`src/rtl/pipelined_processor.sv`:
```
`default_nettype none
// ============================================================================
//  Module   : pipelined_processor
//  Brief    : Three-stage (fetch / execute / writeback) 16-bit CPU with eight
//             registers (r7 = PC), operand forwarding from writeback, and a
//             ready-handshaked single-master data bus.
//  Revision : 1.0 - initial release
// ============================================================================
module pipelined_processor (
    input  logic        Clock,
    input  logic        Reset,
    input  logic [15:0] DataIn,
    input  logic [15:0] InstrIn,
    input  logic        DataReady,
    input  logic        Enable,
    output logic [15:0] DataOut,
    output logic [15:0] DataAddr,
    output logic [15:0] InstrAddr,
    output logic        WriteData,
    output logic        ReadData
);

    localparam logic [2:0] c_OP_MV    = 3'b000;
    localparam logic [2:0] c_OP_MVT_B = 3'b001;
    localparam logic [2:0] c_OP_ADD   = 3'b010;
    localparam logic [2:0] c_OP_SUB   = 3'b011;
    localparam logic [2:0] c_OP_LD    = 3'b100;
    localparam logic [2:0] c_OP_ST    = 3'b101;
    localparam logic [2:0] c_OP_AND   = 3'b110;
    localparam logic [2:0] c_OP_CMP   = 3'b111;
    localparam logic [2:0] c_PC       = 3'd7;

    // Architectural state
    logic [15:0]      pc_q, pc_d;
    logic [6:0][15:0] regs_q, regs_d;
    logic             z_q, z_d, n_q, n_d, c_q, c_d;

    // EX stage: ex_pc_q is the address of the word currently on InstrIn,
    // ex_valid_q is cleared when that word must be squashed.
    logic             ex_valid_q, ex_valid_d;
    logic [15:0]      ex_pc_q, ex_pc_d;

    // WB stage
    logic             wb_valid_q, wb_valid_d;
    logic             wb_ld_q, wb_ld_d;
    logic             wb_st_q, wb_st_d;
    logic             wb_wr_q, wb_wr_d;
    logic [2:0]       wb_rx_q, wb_rx_d;
    logic [15:0]      wb_res_q, wb_res_d;

    // Bus address / store data, held between accesses
    logic [15:0]      addr_q, addr_d;
    logic [15:0]      dout_q, dout_d;

    // Decode fields
    logic [2:0]       w_op;
    logic             w_m;
    logic [2:0]       w_rx;
    logic [2:0]       w_ry;
    logic [8:0]       w_d9;

    logic             w_stall;
    logic             w_wb_pc_load;
    logic             w_ex_live;
    logic             w_fwd_en;
    logic [15:0]      w_fwd_val;
    logic [15:0]      w_pc_plus1;
    logic [15:0]      w_rx_val;
    logic [15:0]      w_ry_val;
    logic [15:0]      w_op2;
    logic [16:0]      w_sum;
    logic [16:0]      w_diff;
    logic [15:0]      w_res;
    logic             w_flag_upd;
    logic             w_carry;
    logic             w_wr_reg;
    logic             w_is_ld;
    logic             w_is_st;
    logic             w_is_br;
    logic             w_cond;
    logic             w_take;
    logic [15:0]      w_target;
    logic [15:0]      w_br_target;

    // Operand read: r7 yields own address + 1, otherwise WB result wins over the file.
    function automatic logic [15:0] f_operand(
        input logic [2:0]       idx,
        input logic [6:0][15:0] rf,
        input logic [15:0]      pc_val,
        input logic             fwd_en,
        input logic [2:0]       fwd_idx,
        input logic [15:0]      fwd_val
    );
        logic [15:0] v;
        v = 16'd0;
        if (idx == c_PC) begin
            v = pc_val;
        end else if (fwd_en && (fwd_idx == idx)) begin
            v = fwd_val;
        end else begin
            case (idx)
                3'd0:    v = rf[0];
                3'd1:    v = rf[1];
                3'd2:    v = rf[2];
                3'd3:    v = rf[3];
                3'd4:    v = rf[4];
                3'd5:    v = rf[5];
                3'd6:    v = rf[6];
                default: v = 16'd0;
            endcase
        end
        return v;
    endfunction

    assign w_op = InstrIn[15:13];
    assign w_m  = InstrIn[12];
    assign w_rx = InstrIn[11:9];
    assign w_ry = InstrIn[2:0];
    assign w_d9 = InstrIn[8:0];

    assign w_stall      = ~Enable | (wb_valid_q & (wb_ld_q | wb_st_q) & ~DataReady);
    // A load into r7 redirects from WB, so whatever sits in EX is dead.
    assign w_wb_pc_load = wb_valid_q & wb_ld_q & (wb_rx_q == c_PC);
    assign w_ex_live    = ex_valid_q & ~w_wb_pc_load;
    assign w_fwd_en     = wb_valid_q & (wb_ld_q | wb_wr_q) & (wb_rx_q != c_PC);
    assign w_fwd_val    = wb_ld_q ? DataIn : wb_res_q;
    assign w_pc_plus1   = ex_pc_q + 16'd1;
    assign w_rx_val     = f_operand(w_rx, regs_q, w_pc_plus1, w_fwd_en, wb_rx_q, w_fwd_val);
    assign w_ry_val     = f_operand(w_ry, regs_q, w_pc_plus1, w_fwd_en, wb_rx_q, w_fwd_val);
    assign w_op2        = w_m ? {7'd0, w_d9} : w_ry_val;
    assign w_sum        = {1'b0, w_rx_val} + {1'b0, w_op2};
    assign w_diff       = {1'b0, w_rx_val} + {1'b0, ~w_op2} + 17'd1;
    assign w_br_target  = w_pc_plus1 + {{7{w_d9[8]}}, w_d9};

    // Decode and ALU for the instruction in EX
    always_comb begin
        w_res      = 16'd0;
        w_flag_upd = 1'b0;
        w_carry    = 1'b0;
        w_wr_reg   = 1'b0;
        w_is_ld    = 1'b0;
        w_is_st    = 1'b0;
        w_is_br    = 1'b0;
        case (w_op)
            c_OP_MV: begin
                w_res    = w_op2;
                w_wr_reg = 1'b1;
            end
            c_OP_MVT_B: begin
                if (w_m) begin
                    w_res    = {w_d9[7:0], 8'h00};
                    w_wr_reg = 1'b1;
                end else begin
                    w_is_br = 1'b1;
                end
            end
            c_OP_ADD: begin
                w_res      = w_sum[15:0];
                w_carry    = w_sum[16];
                w_flag_upd = 1'b1;
                w_wr_reg   = 1'b1;
            end
            c_OP_SUB: begin
                w_res      = w_diff[15:0];
                w_carry    = w_diff[16];
                w_flag_upd = 1'b1;
                w_wr_reg   = 1'b1;
            end
            c_OP_LD:  w_is_ld = 1'b1;
            c_OP_ST:  w_is_st = 1'b1;
            c_OP_AND: begin
                w_res      = w_rx_val & w_op2;
                w_flag_upd = 1'b1;
                w_wr_reg   = 1'b1;
            end
            c_OP_CMP: begin
                w_res      = w_diff[15:0];
                w_carry    = w_diff[16];
                w_flag_upd = 1'b1;
            end
            default: ;
        endcase
    end

    // Branch condition evaluated against the committed flags
    always_comb begin
        case (w_rx)
            3'd0:    w_cond = 1'b1;
            3'd1:    w_cond = z_q;
            3'd2:    w_cond = ~z_q;
            3'd3:    w_cond = ~c_q;
            3'd4:    w_cond = c_q;
            3'd5:    w_cond = ~n_q;
            3'd6:    w_cond = n_q;
            default: w_cond = 1'b0;
        endcase
    end

    assign w_take   = (w_wr_reg && (w_rx == c_PC)) || (w_is_br && w_cond);
    assign w_target = w_wr_reg ? w_res : w_br_target;

    // Next-state for every pipeline register; a stall leaves all of them as is
    always_comb begin
        pc_d       = pc_q;
        regs_d     = regs_q;
        z_d        = z_q;
        n_d        = n_q;
        c_d        = c_q;
        ex_valid_d = ex_valid_q;
        ex_pc_d    = ex_pc_q;
        wb_valid_d = wb_valid_q;
        wb_ld_d    = wb_ld_q;
        wb_st_d    = wb_st_q;
        wb_wr_d    = wb_wr_q;
        wb_rx_d    = wb_rx_q;
        wb_res_d   = wb_res_q;
        addr_d     = addr_q;
        dout_d     = dout_q;
        if (!w_stall) begin
            pc_d       = pc_q + 16'd1;
            ex_pc_d    = pc_q;
            ex_valid_d = 1'b1;
            wb_valid_d = 1'b0;
            wb_ld_d    = 1'b0;
            wb_st_d    = 1'b0;
            wb_wr_d    = 1'b0;
            for (int i = 0; i < 7; i++) begin
                if (w_fwd_en && (wb_rx_q == 3'(i))) begin
                    regs_d[i] = w_fwd_val;
                end
            end
            if (w_ex_live) begin
                if (w_flag_upd) begin
                    z_d = (w_res == 16'd0);
                    n_d = w_res[15];
                    c_d = w_carry;
                end
                if (w_wr_reg || w_is_ld || w_is_st) begin
                    wb_valid_d = 1'b1;
                    wb_ld_d    = w_is_ld;
                    wb_st_d    = w_is_st;
                    wb_wr_d    = w_wr_reg;
                    wb_rx_d    = w_rx;
                    wb_res_d   = w_res;
                end
                if (w_is_ld || w_is_st) begin
                    addr_d = w_ry_val;
                end
                if (w_is_st) begin
                    dout_d = w_rx_val;
                end
                if (w_take) begin
                    pc_d       = w_target;
                    ex_valid_d = 1'b0;
                end
            end
            if (w_wb_pc_load) begin
                pc_d       = DataIn;
                ex_valid_d = 1'b0;
            end
        end
    end

    // State registers with asynchronous clear
    always_ff @(posedge Clock or posedge Reset) begin
        if (Reset) begin
            pc_q       <= 16'd0;
            regs_q     <= '0;
            z_q        <= 1'b0;
            n_q        <= 1'b0;
            c_q        <= 1'b0;
            ex_valid_q <= 1'b0;
            ex_pc_q    <= 16'd0;
            wb_valid_q <= 1'b0;
            wb_ld_q    <= 1'b0;
            wb_st_q    <= 1'b0;
            wb_wr_q    <= 1'b0;
            wb_rx_q    <= 3'd0;
            wb_res_q   <= 16'd0;
            addr_q     <= 16'd0;
            dout_q     <= 16'd0;
        end else begin
            pc_q       <= pc_d;
            regs_q     <= regs_d;
            z_q        <= z_d;
            n_q        <= n_d;
            c_q        <= c_d;
            ex_valid_q <= ex_valid_d;
            ex_pc_q    <= ex_pc_d;
            wb_valid_q <= wb_valid_d;
            wb_ld_q    <= wb_ld_d;
            wb_st_q    <= wb_st_d;
            wb_wr_q    <= wb_wr_d;
            wb_rx_q    <= wb_rx_d;
            wb_res_q   <= wb_res_d;
            addr_q     <= addr_d;
            dout_q     <= dout_d;
        end
    end

    // While stalled, re-fetch the EX word so InstrIn presents it again afterwards
    assign InstrAddr = w_stall ? ex_pc_q : pc_q;
    assign ReadData  = wb_valid_q & wb_ld_q;
    assign WriteData = wb_valid_q & wb_st_q;
    assign DataAddr  = addr_q;
    assign DataOut   = dout_q;

endmodule
`default_nettype wire

```
`config.mk`:
```
export PLATFORM = ihp-sg13g2
export DESIGN_NAME = pipelined_processor
export DESIGN_NICKNAME = d
export VERILOG_FILES = /design/src/rtl/pipelined_processor.sv
export SDC_FILE = /design/constraint.sdc
export NUM_CORES = 1
export LEC_CHECK = 0
export CORE_MARGIN = 22
export CORE_UTILIZATION = 40
export DETAILED_ROUTE_END_ITERATION = 10
export DONT_BUFFER_PORTS = 1
export PLACE_DENSITY = 0.57
export SLEW_MARGIN = 20
export SYNTH_ARGS = -nofsm -noshare
export SYNTH_HDL_FRONTEND = slang
export SYNTH_SLANG_ARGS = --single-unit
```
`constraint.sdc`:
```
create_clock -name Clock -period 5.6 [get_ports Clock]
set_input_delay 0.56 -clock Clock [delete_from_list [all_inputs] [get_ports Clock]]
set_output_delay 0.56 -clock Clock [all_outputs]
set_load 0.005 [all_outputs]
```
`ihp-sg13g2_excerpts/config.mk`:
```
# Excerpt of ihp-sg13g2/config.mk
# A value set with ?= is a default, which the design's own settings replace.
export DONT_USE_CELLS += \
sg13g2_lgcp_1 \
sg13g2_sighold \
sg13g2_slgcp_1 \
sg13g2_dfrbp_2
export CORE_MARGIN ?= 17.5
export PLACE_DENSITY ?= 0.65
export MIN_ROUTING_LAYER    ?= Metal2
export MAX_ROUTING_LAYER    ?= Metal5
```
`ihp-sg13g2_excerpts/tech.lef`:
```
# Excerpt of ihp-sg13g2/lef/sg13g2_tech.lef
LAYER Metal1
  TYPE ROUTING ;
  DIRECTION HORIZONTAL ;
  PITCH 0.42 ;
  WIDTH 0.16 ;
END Metal1
LAYER Metal2
  TYPE ROUTING ;
  DIRECTION VERTICAL ;
  PITCH 0.48 ;
  WIDTH 0.20 ;
END Metal2
LAYER Metal3
  TYPE ROUTING ;
  DIRECTION HORIZONTAL ;
  PITCH 0.42 ;
  WIDTH 0.20 ;
END Metal3
LAYER Metal4
  TYPE ROUTING ;
  DIRECTION VERTICAL ;
  PITCH 0.48 ;
  WIDTH 0.20 ;
END Metal4
LAYER Metal5
  TYPE ROUTING ;
  DIRECTION HORIZONTAL ;
  PITCH 0.42 ;
  WIDTH 0.20 ;
END Metal5
# Excerpt of ihp-sg13g2/lef/sg13g2_stdcell.lef
SITE CoreSite
  CLASS CORE ;
  SIZE 0.48 BY 3.78 ;
END CoreSite
```
`ihp-sg13g2_excerpts/setRC.tcl`:
```
# Excerpt of ihp-sg13g2/setRC.tcl
# kohm/um and pF/um, for estimates until the routed wires are extracted.
set_layer_rc -layer Metal2 -resistance 2.53519E-03 -capacitance 1.69121E-04
set_layer_rc -layer Metal3 -resistance 1.54329E-03 -capacitance 1.82832E-04
set_layer_rc -layer Metal4 -resistance 6.31424E-04 -capacitance 1.66454E-04
set_layer_rc -layer Metal5 -resistance 6.84051E-04 -capacitance 8.57431E-05
set_wire_rc -signal -resistance 2.07259E-03 -capacitance 1.73072E-04
set_wire_rc -clock -resistance 2.48603E-03 -capacitance 1.44812E-04
```
`ihp-sg13g2_excerpts/cells.lib`:
```
/* Parts of the Liberty data used for synthesis and timing (excerpt, values as in the source). It
   holds, for a selection of cell families, the type with the most instances after synthesis (run
   1). Some cells of the worst setup path after synthesis (run 1) are included. Delay tables are
   given for some arcs of that path. Further tables are examples, with their first few index points
   only. Other cells, attributes and tables are omitted. */
/* ihp-sg13g2/lib/sg13g2_stdcell_typ_1p20V_25C.lib */
library (sg13g2_stdcell_typ_1p20V_25C) {
  delay_model : table_lookup;
  capacitive_load_unit (1,pf);
  leakage_power_unit : "1pW";
  time_unit : "1ns";
  voltage_unit : "1V";
  input_threshold_pct_fall : 50;
  input_threshold_pct_rise : 50;
  nom_temperature : 25;
  nom_voltage : 1.2;
  output_threshold_pct_fall : 50;
  output_threshold_pct_rise : 50;
  slew_lower_threshold_pct_fall : 20;
  slew_lower_threshold_pct_rise : 20;
  slew_upper_threshold_pct_fall : 80;
  slew_upper_threshold_pct_rise : 80;
  operating_conditions (sg13g2_stdcell_typ_1p20V_25C) {
    process : 1;
    temperature : 25;
    voltage : 1.2;
  }
  lu_table_template (TIMING_DELAY_7x7ds1) {
    variable_1 : input_net_transition;
    variable_2 : total_output_net_capacitance;
  }
  power_lut_template (passive_POWER_7x1ds1) {
    variable_1 : input_transition_time;
  }
  cell (sg13g2_a21oi_1) {
    area : 9.072;
    cell_leakage_power : 114.477;
    pin (Y) {
      direction : "output";
      function : "!((A1*A2)+B1)";
    }
    pin (A1) {
      direction : "input";
      capacitance : 0.00301392;
    }
    pin (A2) {
      direction : "input";
      capacitance : 0.00304949;
    }
    pin (B1) {
      direction : "input";
      capacitance : 0.00287829;
    }
  }
  cell (sg13g2_and4_1) {
    area : 14.5152;
    pin (X) {
      direction : "output";
      function : "(A*B*C*D)";
      timing () {
        related_pin : "A";
        timing_sense : positive_unate;
        timing_type : combinational;
        cell_rise (TIMING_DELAY_7x7ds1) {
          index_1 ("0.0186, 0.0966, 0.174, 0.3294, 0.6408, 1.263, 2.5074");
          index_2 ("0.001, 0.0234, 0.039, 0.0648, 0.108, 0.18, 0.3");
          values ( \
            "0.113783, 0.19665, 0.242218, 0.314731, 0.434768, 0.634549, 0.966897", \
            "0.14386, 0.227413, 0.2729, 0.345443, 0.465448, 0.665044, 0.997441", \
            "0.168425, 0.252895, 0.298685, 0.371451, 0.491633, 0.691146, 1.02355", \
            "0.205512, 0.291996, 0.338017, 0.410977, 0.531537, 0.730977, 1.06367", \
            "0.258575, 0.351427, 0.397371, 0.469836, 0.589715, 0.788515, 1.12142", \
            "0.332953, 0.439785, 0.486001, 0.559043, 0.678693, 0.87797, 1.20978", \
            "0.438103, 0.566954, 0.618976, 0.693217, 0.813993, 1.01386, 1.3455" \
          );
        }
      }
    }
    pin (A) {
      direction : "input";
      capacitance : 0.00236977;
    }
    pin (B) {
      direction : "input";
      capacitance : 0.00249579;
    }
    pin (C) {
      direction : "input";
      capacitance : 0.00249119;
    }
    pin (D) {
      direction : "input";
      capacitance : 0.00249915;
    }
  }
  cell (sg13g2_buf_2) {
    area : 9.072;
    pin (X) {
      direction : "output";
      function : "A";
      timing () {
        related_pin : "A";
        timing_sense : positive_unate;
        timing_type : combinational;
        cell_fall (TIMING_DELAY_7x7ds1) {
          index_1 ("0.0186, 0.0966, 0.174, 0.3294, 0.6408, 1.263, 2.5074");
          index_2 ("0.001, 0.0468, 0.078, 0.1296, 0.216, 0.36, 0.6");
          values ( \
            "0.0610477, 0.122568, 0.157706, 0.215185, 0.311077, 0.470558, 0.736255", \
            "0.0973287, 0.160149, 0.195372, 0.252816, 0.348678, 0.508213, 0.773823", \
            "0.121182, 0.185907, 0.221283, 0.278717, 0.374545, 0.533945, 0.799671", \
            "0.154834, 0.224317, 0.259635, 0.317004, 0.4127, 0.572011, 0.837483", \
            "0.200369, 0.278554, 0.314848, 0.371552, 0.466412, 0.625818, 0.890958", \
            "0.25536, 0.348347, 0.386094, 0.442896, 0.537948, 0.696205, 0.961124", \
            "0.323575, 0.436744, 0.478766, 0.539276, 0.635419, 0.794093, 1.05872" \
          );
        }
      }
    }
    pin (A) {
      direction : "input";
      capacitance : 0.00261926;
    }
  }
  cell (sg13g2_dfrbpq_1) {
    area : 48.9888;
    cell_leakage_power : 510.516;
    pin (Q) {
      direction : "output";
      function : "IQ";
    }
    pin (CLK) {
      direction : "input";
      capacitance : 0.00276968;
      internal_power () {
        rise_power (passive_POWER_7x1ds1) {
          index_1 ("0.0186, 0.0966");
          values ( \
            "0.0110468, 0.0106605" \
          );
        }
      }
    }
    pin (D) {
      direction : "input";
      capacitance : 0.00141962;
    }
    pin (RESET_B) {
      direction : "input";
      capacitance : 0.00508666;
    }
    ff (IQ,IQN) {
      clear : "RESET_B'";
      clocked_on : "CLK";
      next_state : "D";
    }
  }
  cell (sg13g2_nor2_1) {
    area : 7.2576;
    cell_leakage_power : 82.9235;
    pin (Y) {
      direction : "output";
      function : "!(A+B)";
    }
    pin (A) {
      direction : "input";
      capacitance : 0.00304068;
    }
    pin (B) {
      direction : "input";
      capacitance : 0.00291906;
    }
  }
}
```
Cells and area after synthesis (run 1), for the excerpt's cell types --
Cells by type:
- nor2_1 | count 261, total area 1894.2 µm²
- a21oi_1 | count 226, total area 2050.3 µm²
- dfrbpq_1 | count 203, total area 9944.7 µm²
- buf_2 | count 56, total area 508.0 µm²
- and4_1 | count 15, total area 217.7 µm²
- other types (34) | count 1149, total area 12693.1 µm²
- all cells | count 1910, total area 27308.1 µm²

Worst setup path after synthesis (run 1), arc by arc --
OpenSTA, ideal clock, no wires.
Start of the path: path type input to register, arrival at the input port 0.5600 ns
Arc by arc:
- buf_2 | pins A->X, transitions fall->fall, slew at the input 0.0000 ns, fanout 3, output load 0.0112 pF, arc delay 0.0660 ns, arrival at the output 0.6260 ns
- buf_4 | pins A->X, transitions fall->fall, slew at the input 0.0299 ns, fanout 10, output load 0.0322 pF, arc delay 0.0896 ns, arrival at the output 0.7155 ns
- nor2b_1 | pins B_N->Y, transitions fall->fall, slew at the input 0.0394 ns, fanout 1, output load 0.0026 pF, arc delay 0.0717 ns, arrival at the output 0.7872 ns
- buf_2 | pins A->X, transitions fall->fall, slew at the input 0.0231 ns, fanout 7, output load 0.0209 pF, arc delay 0.0899 ns, arrival at the output 0.8771 ns
- a22oi_1 | pins B2->Y, transitions fall->rise, slew at the input 0.0447 ns, fanout 1, output load 0.0024 pF, arc delay 0.0664 ns, arrival at the output 0.9435 ns
- and4_1 | pins A->X, transitions rise->rise, slew at the input 0.0611 ns, fanout 2, output load 0.0060 pF, arc delay 0.1487 ns, arrival at the output 1.0921 ns
- a221oi_1 | pins A2->Y, transitions rise->fall, slew at the input 0.0505 ns, fanout 1, output load 0.0026 pF, arc delay 0.0760 ns, arrival at the output 1.1681 ns
- buf_2 | pins A->X, transitions fall->fall, slew at the input 0.0690 ns, fanout 5, output load 0.0151 pF, arc delay 0.1037 ns, arrival at the output 1.2718 ns
- o21ai_1 | pins A1->Y, transitions fall->rise, slew at the input 0.0376 ns, fanout 2, output load 0.0061 pF, arc delay 0.1099 ns, arrival at the output 1.3817 ns
- nand4_1 | pins C->Y, transitions rise->fall, slew at the input 0.1008 ns, fanout 1, output load 0.0022 pF, arc delay 0.1159 ns, arrival at the output 1.4976 ns
- buf_1 | pins A->X, transitions fall->fall, slew at the input 0.0693 ns, fanout 4, output load 0.0117 pF, arc delay 0.1008 ns, arrival at the output 1.5984 ns
- a221oi_1 | pins B2->Y, transitions fall->rise, slew at the input 0.0466 ns, fanout 1, output load 0.0027 pF, arc delay 0.1326 ns, arrival at the output 1.7310 ns
- buf_2 | pins A->X, transitions rise->rise, slew at the input 0.1043 ns, fanout 5, output load 0.0144 pF, arc delay 0.1168 ns, arrival at the output 1.8478 ns
- nand4_1 | pins B->Y, transitions rise->fall, slew at the input 0.0441 ns, fanout 2, output load 0.0058 pF, arc delay 0.1181 ns, arrival at the output 1.9659 ns
- a21o_2 | pins A1->X, transitions fall->fall, slew at the input 0.1032 ns, fanout 3, output load 0.0137 pF, arc delay 0.1702 ns, arrival at the output 2.1360 ns
- nor4_2 | pins B->Y, transitions fall->rise, slew at the input 0.0467 ns, fanout 1, output load 0.0030 pF, arc delay 0.1275 ns, arrival at the output 2.2635 ns
- nor4_1 | pins C->Y, transitions rise->fall, slew at the input 0.0941 ns, fanout 1, output load 0.0029 pF, arc delay 0.0641 ns, arrival at the output 2.3276 ns
- a221oi_1 | pins B1->Y, transitions fall->rise, slew at the input 0.0383 ns, fanout 1, output load 0.0031 pF, arc delay 0.1214 ns, arrival at the output 2.4490 ns
- nand4_1 | pins C->Y, transitions rise->fall, slew at the input 0.1110 ns, fanout 1, output load 0.0026 pF, arc delay 0.1211 ns, arrival at the output 2.5701 ns
- buf_2 | pins A->X, transitions fall->fall, slew at the input 0.0738 ns, fanout 4, output load 0.0109 pF, arc delay 0.1002 ns, arrival at the output 2.6703 ns
- or4_1 | pins B->X, transitions fall->fall, slew at the input 0.0317 ns, fanout 1, output load 0.0032 pF, arc delay 0.1942 ns, arrival at the output 2.8645 ns
- o21ai_1 | pins A2->Y, transitions fall->rise, slew at the input 0.0426 ns, fanout 1, output load 0.0014 pF, arc delay 0.0704 ns, arrival at the output 2.9349 ns
End of the path: arrival time 2.9349 ns, data required time 5.4730 ns, slack 2.5380 ns

==> summary.md, run 1 <==
| Metric | Value |
|---|---|
| Run status | `finished, final reports clean` |
| First element of the critical path | `wb_ld_q$_DFFE_PP0N_` |
| Hold Startpoint | `pc_q[3]$_DFFE_PP0N_` |
| Netlist Area Pre-Place | `around 27,000 um2` |
| Cell count after synthesis | `roughly 1,900` |
| Hold/Removal Path Class | `reg2reg` |
| Worst reg-to-reg setup slack | `around 1.7 ns` |
| Critical Path End Type | `register` |
| Crit path kind | `reg2reg` |
| Critical path data arrival time | `4.12 ns` |
| Remaining DRCs | `0` |
| Setup violators final | `0` |
| Final count of hold timing violations | `0` |
| Most frequent cells after synthesis | `nor2_1, a21oi_1, dfrbpq_1` |
| Period minus WS final | `around 4 ns` |
| Routability cong. | `between 0.5 and 0.6` |
| Sinks on Clock Net | `roughly 200` |
| Post-synth cell types | `39` |
| Fin Clk Skew | `~0.011 ns` |
| RSZ-0062 raised after global routing | `false` |
| Hold bufs inserted after CTS | `0` |
| Post-synthesis to final-layout area growth | `0.857%` |
| Final number of max-transition violations | `0` |
| Resized Gates After CTS | `0` |
| Post-synth top area cell | `dfrbpq_1` |
| Number of top-level design ports | `86` |
| Placed cells | `1,803` |
| Total gr overflow | `0` |
| Die span in y | `slightly above 300 um` |
| Most frequent cell after synthesis | `nor2_1` |
| Cell at the root of the clock tree | `buf_8` |
| Setup tns final | `0 ns` |
| Effective utilization at floorplan | `roughly two fifths` |
| Power per cell area | `between 200 and 250 nW/um2` |
| Layout cell share with drive strength beyond 1 | `around 2.7%` |
| Number of register bits inferred by synthesis | `203` |
| Portion of the post-synthesis area used by sequential elements | `between 30% and 40%` |
| Worst VDD drop | `0.00325 V` |
| Hold-critical path depth | `2` |
| Logic depth of the worst register-to-register path | `18` |
| Maximum Capacitance Violations | `0` |
| Die X-Extent | `just over 300 um` |
| Number of warnings issued by yosys | `1` |
| Sum of net half-perimeters after detailed placement | `slightly below 60,000 um` |
| Final total power | `6.61 mW` |
| Number of buffers on the longest clock path | `3` |
| Final Net Count | `roughly 1,900` |
| Worst skew pair latency | `~0.32 ns` |
| Slack of the critical path | `1.67 ns` |
| Nature of the critical path startpoint | `register` |
| Main area contributors after synthesis | `dfrbpq_1, a21oi_1, nor2_1, mux2_1, buf_1` |
| Number of DRC markers in iteration 0 | `between 1,000 and 1,500` |
| Number of post-CTS setup repair buffers | `0` |
| Pin count of the biggest net entering global routing | `58` |
| Remaining antenna violation count | `0` |
| Share of the cycle needed by the critical path after routing | `a little over two thirds` |
| Worst slew slack as a fraction of its limit | `~63%` |
| Critical path fanouts, max | `8` |
| Total wirelength of the detailed-routed design | `approximately 74,000 um` |
| Core ar. | `67,100 um2` |
| Via count of the first global-routing pass | `13,740` |
| CTS buffer count | `31` |
| Reg2reg start | `wb_ld_q$_DFFE_PP0N_` |
| CP Data Required Time | `between 5 and 6 ns` |
| Detail-routed net length per standard cell | `40.1 um` |
| Most frequently used flop master after synthesis | `dfrbpq_1` |
| First drt pass iteration count | `5` |
| Endpoint of the most critical register-to-register path | `pc_q[8]$_DFFE_PP0N_` |
| Number of vias per cell | `around 7.7` |
| Leakage power total | `approximately 2600 nW` |
| Number of antenna violations at the first check in global routing | `0` |
| Antenna Cells | `0` |
| Area share of the largest cell type after synthesis | `36.4%` |
| Inserted tap cell count | `0` |
| Slew at the pin with the worst max-slew slack | `just over 0.9 ns` |
| Std cell rows | `roughly 70` |
| Capture point of the critical path | `pc_q[8]$_DFFE_PP0N_` |
| CTS tree | `built` |
| Dpl ws | `~1.7 ns` |
| Maximum clock frequency | `~0.25 GHz` |
| Net Count, Synth | `1,946` |
| Post-synthesis area per instance | `approximately 14 um2` |
| Count of non-filler cells in the finished layout | `1,837` |
| First-pass GRT wire length | `around 110,000 um` |
| Clock transition time at the flip-flop clock pins of the worst setup and hold paths | `approximately 0.030 ns` |
| IO Port Bufs | `0` |
| Clock H-tree levels | `2` |
| Overall fraction of global-route tracks in use | `around a tenth` |
| Vias | `about 14,000` |
| Die Footprint | `93,200 um2` |
| Hold Worst Slack | `around 0.29 ns` |
| Number of max-fanout violations in the final report | `0` |
## layer usage
layer	global-route usage, %	vias up	share of wire [%]	wire length, um
Metal1	-	6648	-	-
Metal2	24.3	6870	48	35300
Metal3	16.3	582	45	33500
Metal4	0.814	8	6.6	4840
Metal5	0	-	0.039	29
## cell usage in the layout (no fill, tap or decap), drive strengths merged, types with 47 or more instances in the layout
master  netlist  layout
inv          47      47
dfrbpq      203     203
buf         251     178
a221oi       71      71
o21ai       126     126
nand2       131     131
a22oi        60      60
a21oi       226     226
nor2        264     264
xnor2        58      58
mux2        100     100
## flip-flops by register name (all words and copies together) (netlist names)
| register | cells |
|---|---|
| DataAddr | 16 |
| DataOut | 16 |
| c_q | 1 |
| ex_pc_q | 16 |
| ex_valid_q | 1 |
| n_q | 1 |
| pc_q | 16 |
| regs_q | 112 |
| wb_ld_q | 1 |
| wb_res_q | 16 |
| wb_rx_q | 3 |
| wb_st_q | 1 |
| wb_valid_q | 1 |
| wb_wr_q | 1 |
| z_q | 1 |
## worst max-delay path, cell delays in order, from the launching register on
cell and delay, ns:
dfrbpq_1 0.25, buf_1 0.17, buf_1 0.14, buf_1 0.17
nor2b_1 0.06, a21oi_1 0.42, nor3_1 0.17, a221oi_1 0.36
nand3_1 0.19, nand4_1 0.14, a221oi_1 0.20, and4_1 0.15
nor4_1 0.27, xor2_1 0.17, a221oi_1 0.43, a21oi_1 0.18
o21ai_1 0.12, o21ai_1 0.08, mux2_1 0.12
## through the flow
stage	instance area, um2	util (%)
final	27500	41.0
after global routing	27500	41.0
after CTS	27500	41.0
after detailed placement	26100	38.9
after global placement	26100	38.9
after floorplan	27300	-
## where the power goes
group          internal [mW]  switching [mW]
Sequential              2.81           0.390
Clock                  0.812           0.447
Combinational          0.871            1.27
## area by class of cell
| type | count | area (um2) |
|---|---|---|
| clock buffers | 34 | 1430 |
| fillers | 4232 | 39600 |
| inverters | 47 | 261 |
| multi-input cells | 1409 | 14900 |
| flip-flops and latches | 203 | 9940 |
| repair buffers | 144 | 1050 |
## worst min path at each step
stage	slack (ns)	to
after global placement	0.28	pc_q[3]$_DFFE_PP0N_
final	0.29	pc_q[3]$_DFFE_PP0N_
after detailed placement	0.28	pc_q[3]$_DFFE_PP0N_
after floorplan	0.26	pc_q[3]$_DFFE_PP0N_
after global routing	0.30	pc_q[3]$_DFFE_PP0N_
after CTS	0.29	pc_q[3]$_DFFE_PP0N_
## cell families (layout without fill, tap and decap cells)
logic type | Yosys count | after routing | share of synthesized area (%)
and+or+nand+nor | 697 | 697 | 21.9
xor gates and xnor gates | 83 | 83 | 4.41
DFF | 203 | 203 | 36.4
muxes | 116 | 116 | 8.88
AOI/OAI and AO/OA | 513 | 513 | 19.3
buffers and inverters | 298 | 225 | 9.18
No activity file was read; power rests on OpenSTA's default activity.
==> run 2: changes to the inputs <==
- PLACE_DENSITY: 0.57 -> 0.59
- clock period: 5.6 -> 3.3 ns (I/O delays scaled with it)
==> summary.md, run 2 (same netlist as run 1, synthesis figures left out) <==
| Metric | Value |
|---|---|
| Sum of net half-perimeters after detailed placement | `roughly 60,000 um` |
| Crit path kind | `reg2reg` |
| Detail-routed net length per standard cell | `between 30 and 40 um` |
| Critical path fanouts, max | `8` |
| Worst VDD drop | `approximately 0.0057 V` |
| Most common library cell in the layout ignoring fill and taps | `nor2_1` |
| Via count of the first global-routing pass | `roughly 14,000` |
| Total gr overflow | `0` |
| Power per cell area | `just over 400 nW/um2` |
| Area used by multi-input combinational logic | `14,900 um2` |
| Maximum Capacitance Violations | `0` |
| Setup tns final | `0 ns` |
| IO Port Bufs | `0` |
| Leakage power total | `~2500 nW` |
| Nature of the critical path startpoint | `register` |
| Pin count of the biggest net entering global routing | `between 50 and 60` |
| Clock H-tree levels | `2` |
| Fin Clk Skew | `0.00533 ns` |
| Clock transition time at the flip-flop clock pins of the worst setup and hold paths | `0.03 ns` |
| Most used cells in the layout excluding fill and tap cells | `nor2_1, a21oi_1, buf_1` |
| Placed Instance Area | `between 20,000 and 30,000 um2` |
| Final Net Count | `about 2,000` |
| Number of DRC markers in iteration 0 | `around 1,300` |
| Overall fraction of global-route tracks in use | `between 10 and 15%` |
| Combined flip-flop and latch cell area | `a little under 10,000 um2` |
| Std cell rows | `68` |
| Slack of the critical path | `between 0.1 and 0.15 ns` |
| Worst skew pair latency | `between 0.3 and 0.4 ns` |
| Vias | `between 10,000 and 15,000` |
| Die X-Extent | `305 um` |
| Critical Path End Type | `register` |
| Core ar. | `between 60,000 and 70,000 um2` |
| Layout filler cell count | `roughly 4,200` |
| Antenna Cells | `0` |
| Number of vias per cell | `approximately 7.5` |
| Inserted tap cell count | `0` |
| Number of antenna violations at the first check in global routing | `0` |
| Hold bufs inserted after CTS | `0` |
| Cell at the root of the clock tree | `buf_8` |
| Maximum clock frequency | `0.315 GHz` |
| Die span in y | `between 300 and 400 um` |
| First-pass GRT wire length | `107,000 um` |
| Setup violators final | `0` |
| Post-synthesis to final-layout area growth | `4.11%` |
| CTS buffer count | `31` |
| Period minus WS final | `between 3 and 4 ns` |
| Remaining DRCs | `0` |
| Register with the most flip-flops | `regs_q` |
| Critical path data arrival time | `around 3.4 ns` |
| Layout cell share with drive strength beyond 1 | `about 4.4%` |
| Final total power | `~11 mW` |
| Die Footprint | `93,200 um2` |
| Max reg flops | `around 110` |
| First drt pass iteration count | `5` |
| CTS tree | `built` |
| Number of top-level design ports | `86` |
| Logic depth of the worst register-to-register path | `19` |
| CP Data Required Time | `approximately 3.5 ns` |
| Effective utilization at floorplan | `40.7%` |
| Run status | `finished, final reports clean` |
| Sinks on Clock Net | `a little over 200` |
| Routability cong. | `0.556` |
| Share of the cycle needed by the critical path after routing | `a little over nine tenths` |
| Remaining antenna violation count | `0` |
| Number of buffers on the longest clock path | `3` |
| Final number of max-transition violations | `0` |
| Slew at the pin with the worst max-slew slack | `0.820 ns` |
| Hold/Removal Path Class | `in2reg` |
| Final count of hold timing violations | `0` |
| Design area | `between 20,000 and 30,000 um2` |
| Total wirelength of the detailed-routed design | `between 70,000 and 80,000 um` |
| Number of max-fanout violations in the final report | `0` |
| Dpl ws | `-0.204 ns` |
| Hold-critical path depth | `2` |
| Worst slew slack as a fraction of its limit | `between 60% and 70%` |
[run 2: area by class of cell]
class	count	share of cell area, %
multi-input combinational	1409	52.4
sequential	203	35.0
timing repair buffer	251	6.66
clock buffer	34	5.04
inverter	47	0.925
[run 2: worst max-delay path, stage by stage, from the launching register on]
cell and delay [ns]:
dfrbpq_1 0.27, xnor2_1 0.14, and3_2 0.21, buf_1 0.17, a221oi_1 0.21, or2_1 0.16
nand3_1 0.07, nand4_1 0.17, a221oi_1 0.25, buf_2 0.14, nand4_1 0.15, a21o_2 0.18
buf_1 0.09, a21o_2 0.15, xor2_1 0.11, a221oi_1 0.15, buf_2 0.13, inv_2 0.03
or4_1 0.20, o21ai_1 0.07
[run 2: repair_timing]
| action | in CTS | in global routing |
|---|---|---|
| pin swaps | 2 | 12 |
| resized for setup | 0 | 11 |
| setup buffers | 3 | 9 |
| endpoints found under the setup margin | 9 | 18 |
[run 2: path summary, 6_finish.rpt]
kind,startpoint,endpoint,slack [ns]
min in group asynchronous,Reset,DataOut[4]$_DFFE_PP0P_,0.40
min,InstrIn[9],wb_rx_q[0]$_DFFE_PP0P_,0.12
min reg2reg,pc_q[3]$_DFFE_PP0N_,pc_q[3]$_DFFE_PP0N_,0.28
max in group asynchronous,Reset,ex_pc_q[3]$_DFF_PP0_,2.05
max reg2reg,wb_rx_q[0]$_DFFE_PP0P_,z_q$_DFFE_PP0P_,0.12
max,wb_rx_q[0]$_DFFE_PP0P_,z_q$_DFFE_PP0P_,0.12
[run 2: power breakdown]
group	internal [mW]	total [mW]	switching [mW]
clock	1.38	2.14	0.760
combinational	1.64	3.87	2.23
sequential	4.77	5.42	0.649
[run 2: through the flow]
step | utilization (%) | hold slack [ns] | cells
final | 42.4 | 0.120 | 1944
after global routing | 42.4 | 0.129 | 1944
after floorplan | - | 0.262 | 1910
after CTS | 42.2 | 0.122 | 1935
after detailed placement | 40.0 | 0.276 | 1898
after global placement | 40.0 | 0.275 | 1898
[run 2: routing by layer]
metal	wire [um]	track usage (%)
Metal2	35200	24.6
Metal3	33000	16.0
Metal4	6100	0.837
Metal5	32	0.00735
==> run 3: changes to the inputs <==
- SETUP_SLACK_MARGIN: not set -> 0.3
==> summary.md, run 3 (same netlist as run 1, synthesis figures left out) <==
| Metric | Value |
|---|---|
| Relative contribution of combinational cells to total power | `about a third` |
| Sinks on Clock Net | `a little over 200` |
| Hold bufs inserted after CTS | `0` |
| Std cell rows | `between 60 and 70` |
| Crit path kind | `reg2reg` |
| Critical Path End Type | `register` |
| Number of top-level design ports | `86` |
| Total gr overflow | `0` |
| Total wirelength of the detailed-routed design | `about 75,000 um` |
| Leakage power total | `roughly 2500 nW` |
| Run status | `finished, final reports clean` |
| CP Data Required Time | `about 3.5 ns` |
| Endpoint of the worst hold path | `wb_rx_q[0]$_DFFE_PP0P_` |
| Net Sw Frac | `between 30% and 40%` |
| Sum of net half-perimeters after detailed placement | `~60,000 um` |
| Die Footprint | `93,200 um2` |
| Global Route Metal4 Usage | `less than 1%` |
| Final design utilization | `about 43%` |
| Inserted tap cell count | `0` |
| Relative contribution of the clock network to total power | `18.4%` |
| Setup violators final | `0` |
| IO Port Bufs | `0` |
| Maximum clock frequency | `~0.32 GHz` |
| Overall fraction of global-route tracks in use | `10.2%` |
| Most common library cell in the layout ignoring fill and taps | `buf_1` |
| Layout cell share with drive strength beyond 1 | `between 6 and 7%` |
| Share of the cycle needed by the critical path after routing | `between 90% and 100%` |
| Power per cell area | `between 400 and 500 nW/um2` |
| Number of max-fanout violations in the final report | `0` |
| Layer with the highest usage after global routing | `Metal2` |
| Final Net Count | `2,038` |
| Hold Startpoint | `InstrIn[9]` |
| First-pass GRT wire length | `~110,000 um` |
| Final count of hold timing violations | `0` |
| Die span in y | `305 um` |
| Reg2reg start | `wb_ld_q$_DFFE_PP0N_` |
| Setup tns final | `0 ns` |
| Layout filler cell count | `between 4,000 and 5,000` |
| Hold/Removal Path Class | `in2reg` |
| Global-route track usage on Metal3 | `roughly 16%` |
| Total length of routed Metal3 wires | `approximately 33,000 um` |
| RSZ-0062 raised after global routing | `true` |
| Worst slew slack as a fraction of its limit | `between 60% and 70%` |
| Final number of max-transition violations | `0` |
| Register with the most flip-flops | `regs_q` |
| Worst VDD drop | `around 0.0057 V` |
| Core ar. | `roughly 67,000 um2` |
| Worst skew pair latency | `0.32 ns` |
| Pin count of the biggest net entering global routing | `58` |
| Vias | `about 15,000` |
| Endpoint of the most critical register-to-register path | `pc_q[15]$_DFFE_PP0N_` |
| Number of vias per cell | `about 7.4` |
| Most used cells in the layout excluding fill and tap cells | `buf_1, nor2_1, a21oi_1` |
| Critical path data arrival time | `between 3 and 4 ns` |
| Maximum Capacitance Violations | `0` |
| Routed wl Metal4 | `around 6000 um` |
| Remaining antenna violation count | `0` |
| CTS buffer count | `31` |
| Hold-critical path depth | `2` |
| CTS tree | `built` |
| Register share of total power | `a little under half` |
| Number of buffers on the longest clock path | `3` |
| Slew at the pin with the worst max-slew slack | `~0.77 ns` |
| Int Pwr | `between 7 and 8 mW` |
| Critical path fanouts, max | `7` |
| Routing usage on Metal2 | `approximately a quarter` |
| Max reg flops | `~110` |
| Clock transition time at the flip-flop clock pins of the worst setup and hold paths | `0.03 ns` |
| Routability cong. | `0.556` |
| Nature of the critical path startpoint | `register` |
| Effective utilization at floorplan | `40.7%` |
| Die X-Extent | `a little over 300 um` |
| First drt pass iteration count | `5` |
| Cell at the root of the clock tree | `buf_8` |
| Routed length on Metal2 | `36,000 um` |
| Via count of the first global-routing pass | `13,995` |
| Antenna Cells | `0` |
| Clock H-tree levels | `2` |
| Net switching power figure | `~3.7 mW` |
| Logic depth of the worst register-to-register path | `22` |
| Detail-routed net length per standard cell | `roughly 37 um` |
| Period minus WS final | `3.10 ns` |
| Number of antenna violations at the first check in global routing | `0` |
| Remaining DRCs | `0` |
| Worst reg-to-reg setup slack | `around 0.20 ns` |
| Fin Clk Skew | `around 0.0074 ns` |
| Post-synthesis to final-layout area growth | `6.31%` |
| Number of DRC markers in iteration 0 | `1,081` |
-- run 3: repair_timing --
item                       CTS  global route
gates resized for setup     15            21
setup buffers               32            39
setup endpoints to repair   21            24
pin swaps                   17            47
cloned                       0             0
-- run 3: worst max-delay path: stages (launching register included) --
cell and delay [ns]:
dfrbpq_2 0.19, o21ai_1 0.26, nor2_2 0.17, buf_1 0.11, a221oi_1 0.15, buf_2 0.12
buf_1 0.07, or3_1 0.11, o21ai_1 0.08, a221oi_1 0.23, nand2_2 0.12, a221oi_1 0.24
nand3b_1 0.14, a22oi_1 0.07, buf_2 0.11, o21ai_1 0.06, buf_2 0.11, a21o_1 0.10
nand4_1 0.11, buf_2 0.12, buf_2 0.09, mux2_1 0.11, a21o_1 0.11
-- run 3: per-layer routing --
metal,share of wire [%],vias up
Metal5,0.084,-
Metal4,7.8,18
Metal3,44,708
Metal2,48,7212
Metal1,-,6970
-- run 3: worst max path at each step --
stage | to | start
after floorplan | z_q$_DFFE_PP0P_ | InstrIn[1]
after global placement | z_q$_DFFE_PP0P_ | InstrIn[0]
after detailed placement | z_q$_DFFE_PP0P_ | wb_rx_q[1]$_DFFE_PP0P_
after CTS | z_q$_DFFE_PP0P_ | ex_pc_q[0]$_DFF_PP0_
after global routing | pc_q[15]$_DFFE_PP0N_ | wb_ld_q$_DFFE_PP0N_
final | pc_q[15]$_DFFE_PP0N_ | wb_ld_q$_DFFE_PP0N_
-- run 3: power by group through the flow --
stage | logic (mW) | registers (mW) | clock network, mW
floorplan | 2.97 | 5.12 | 0
global route | 4.40 | 5.53 | 2.22
detailed placement | 3.75 | 5.45 | 0
finish | 4.07 | 5.43 | 2.14
global placement | 3.69 | 5.44 | 0
CTS | 3.84 | 5.44 | 2.14
-- run 3: final cells by class --
type	count	area (um2)	share of cell area [%]
Multi-Input combinational cell	1409	14900	51.5
Sequential cell	203	9950	34.3
Timing Repair Buffer	310	2440	8.41
Clock buffer	34	1430	4.94
Inverter	47	263	0.906
-- run 3: metrics by stage --
step	instance area, um2	std cells	power, mW	hold slack, ns	setup WS (ns)
final	29000	2003	11.6	0.120	0.198
after global placement	26900	1898	9.13	0.275	-0.113
after CTS	28600	1964	11.4	0.122	0.287
after floorplan	27300	1910	8.08	0.262	0.468
after global routing	29000	2003	12.1	0.129	0.0811
after detailed placement	26900	1898	9.20	0.276	-0.204
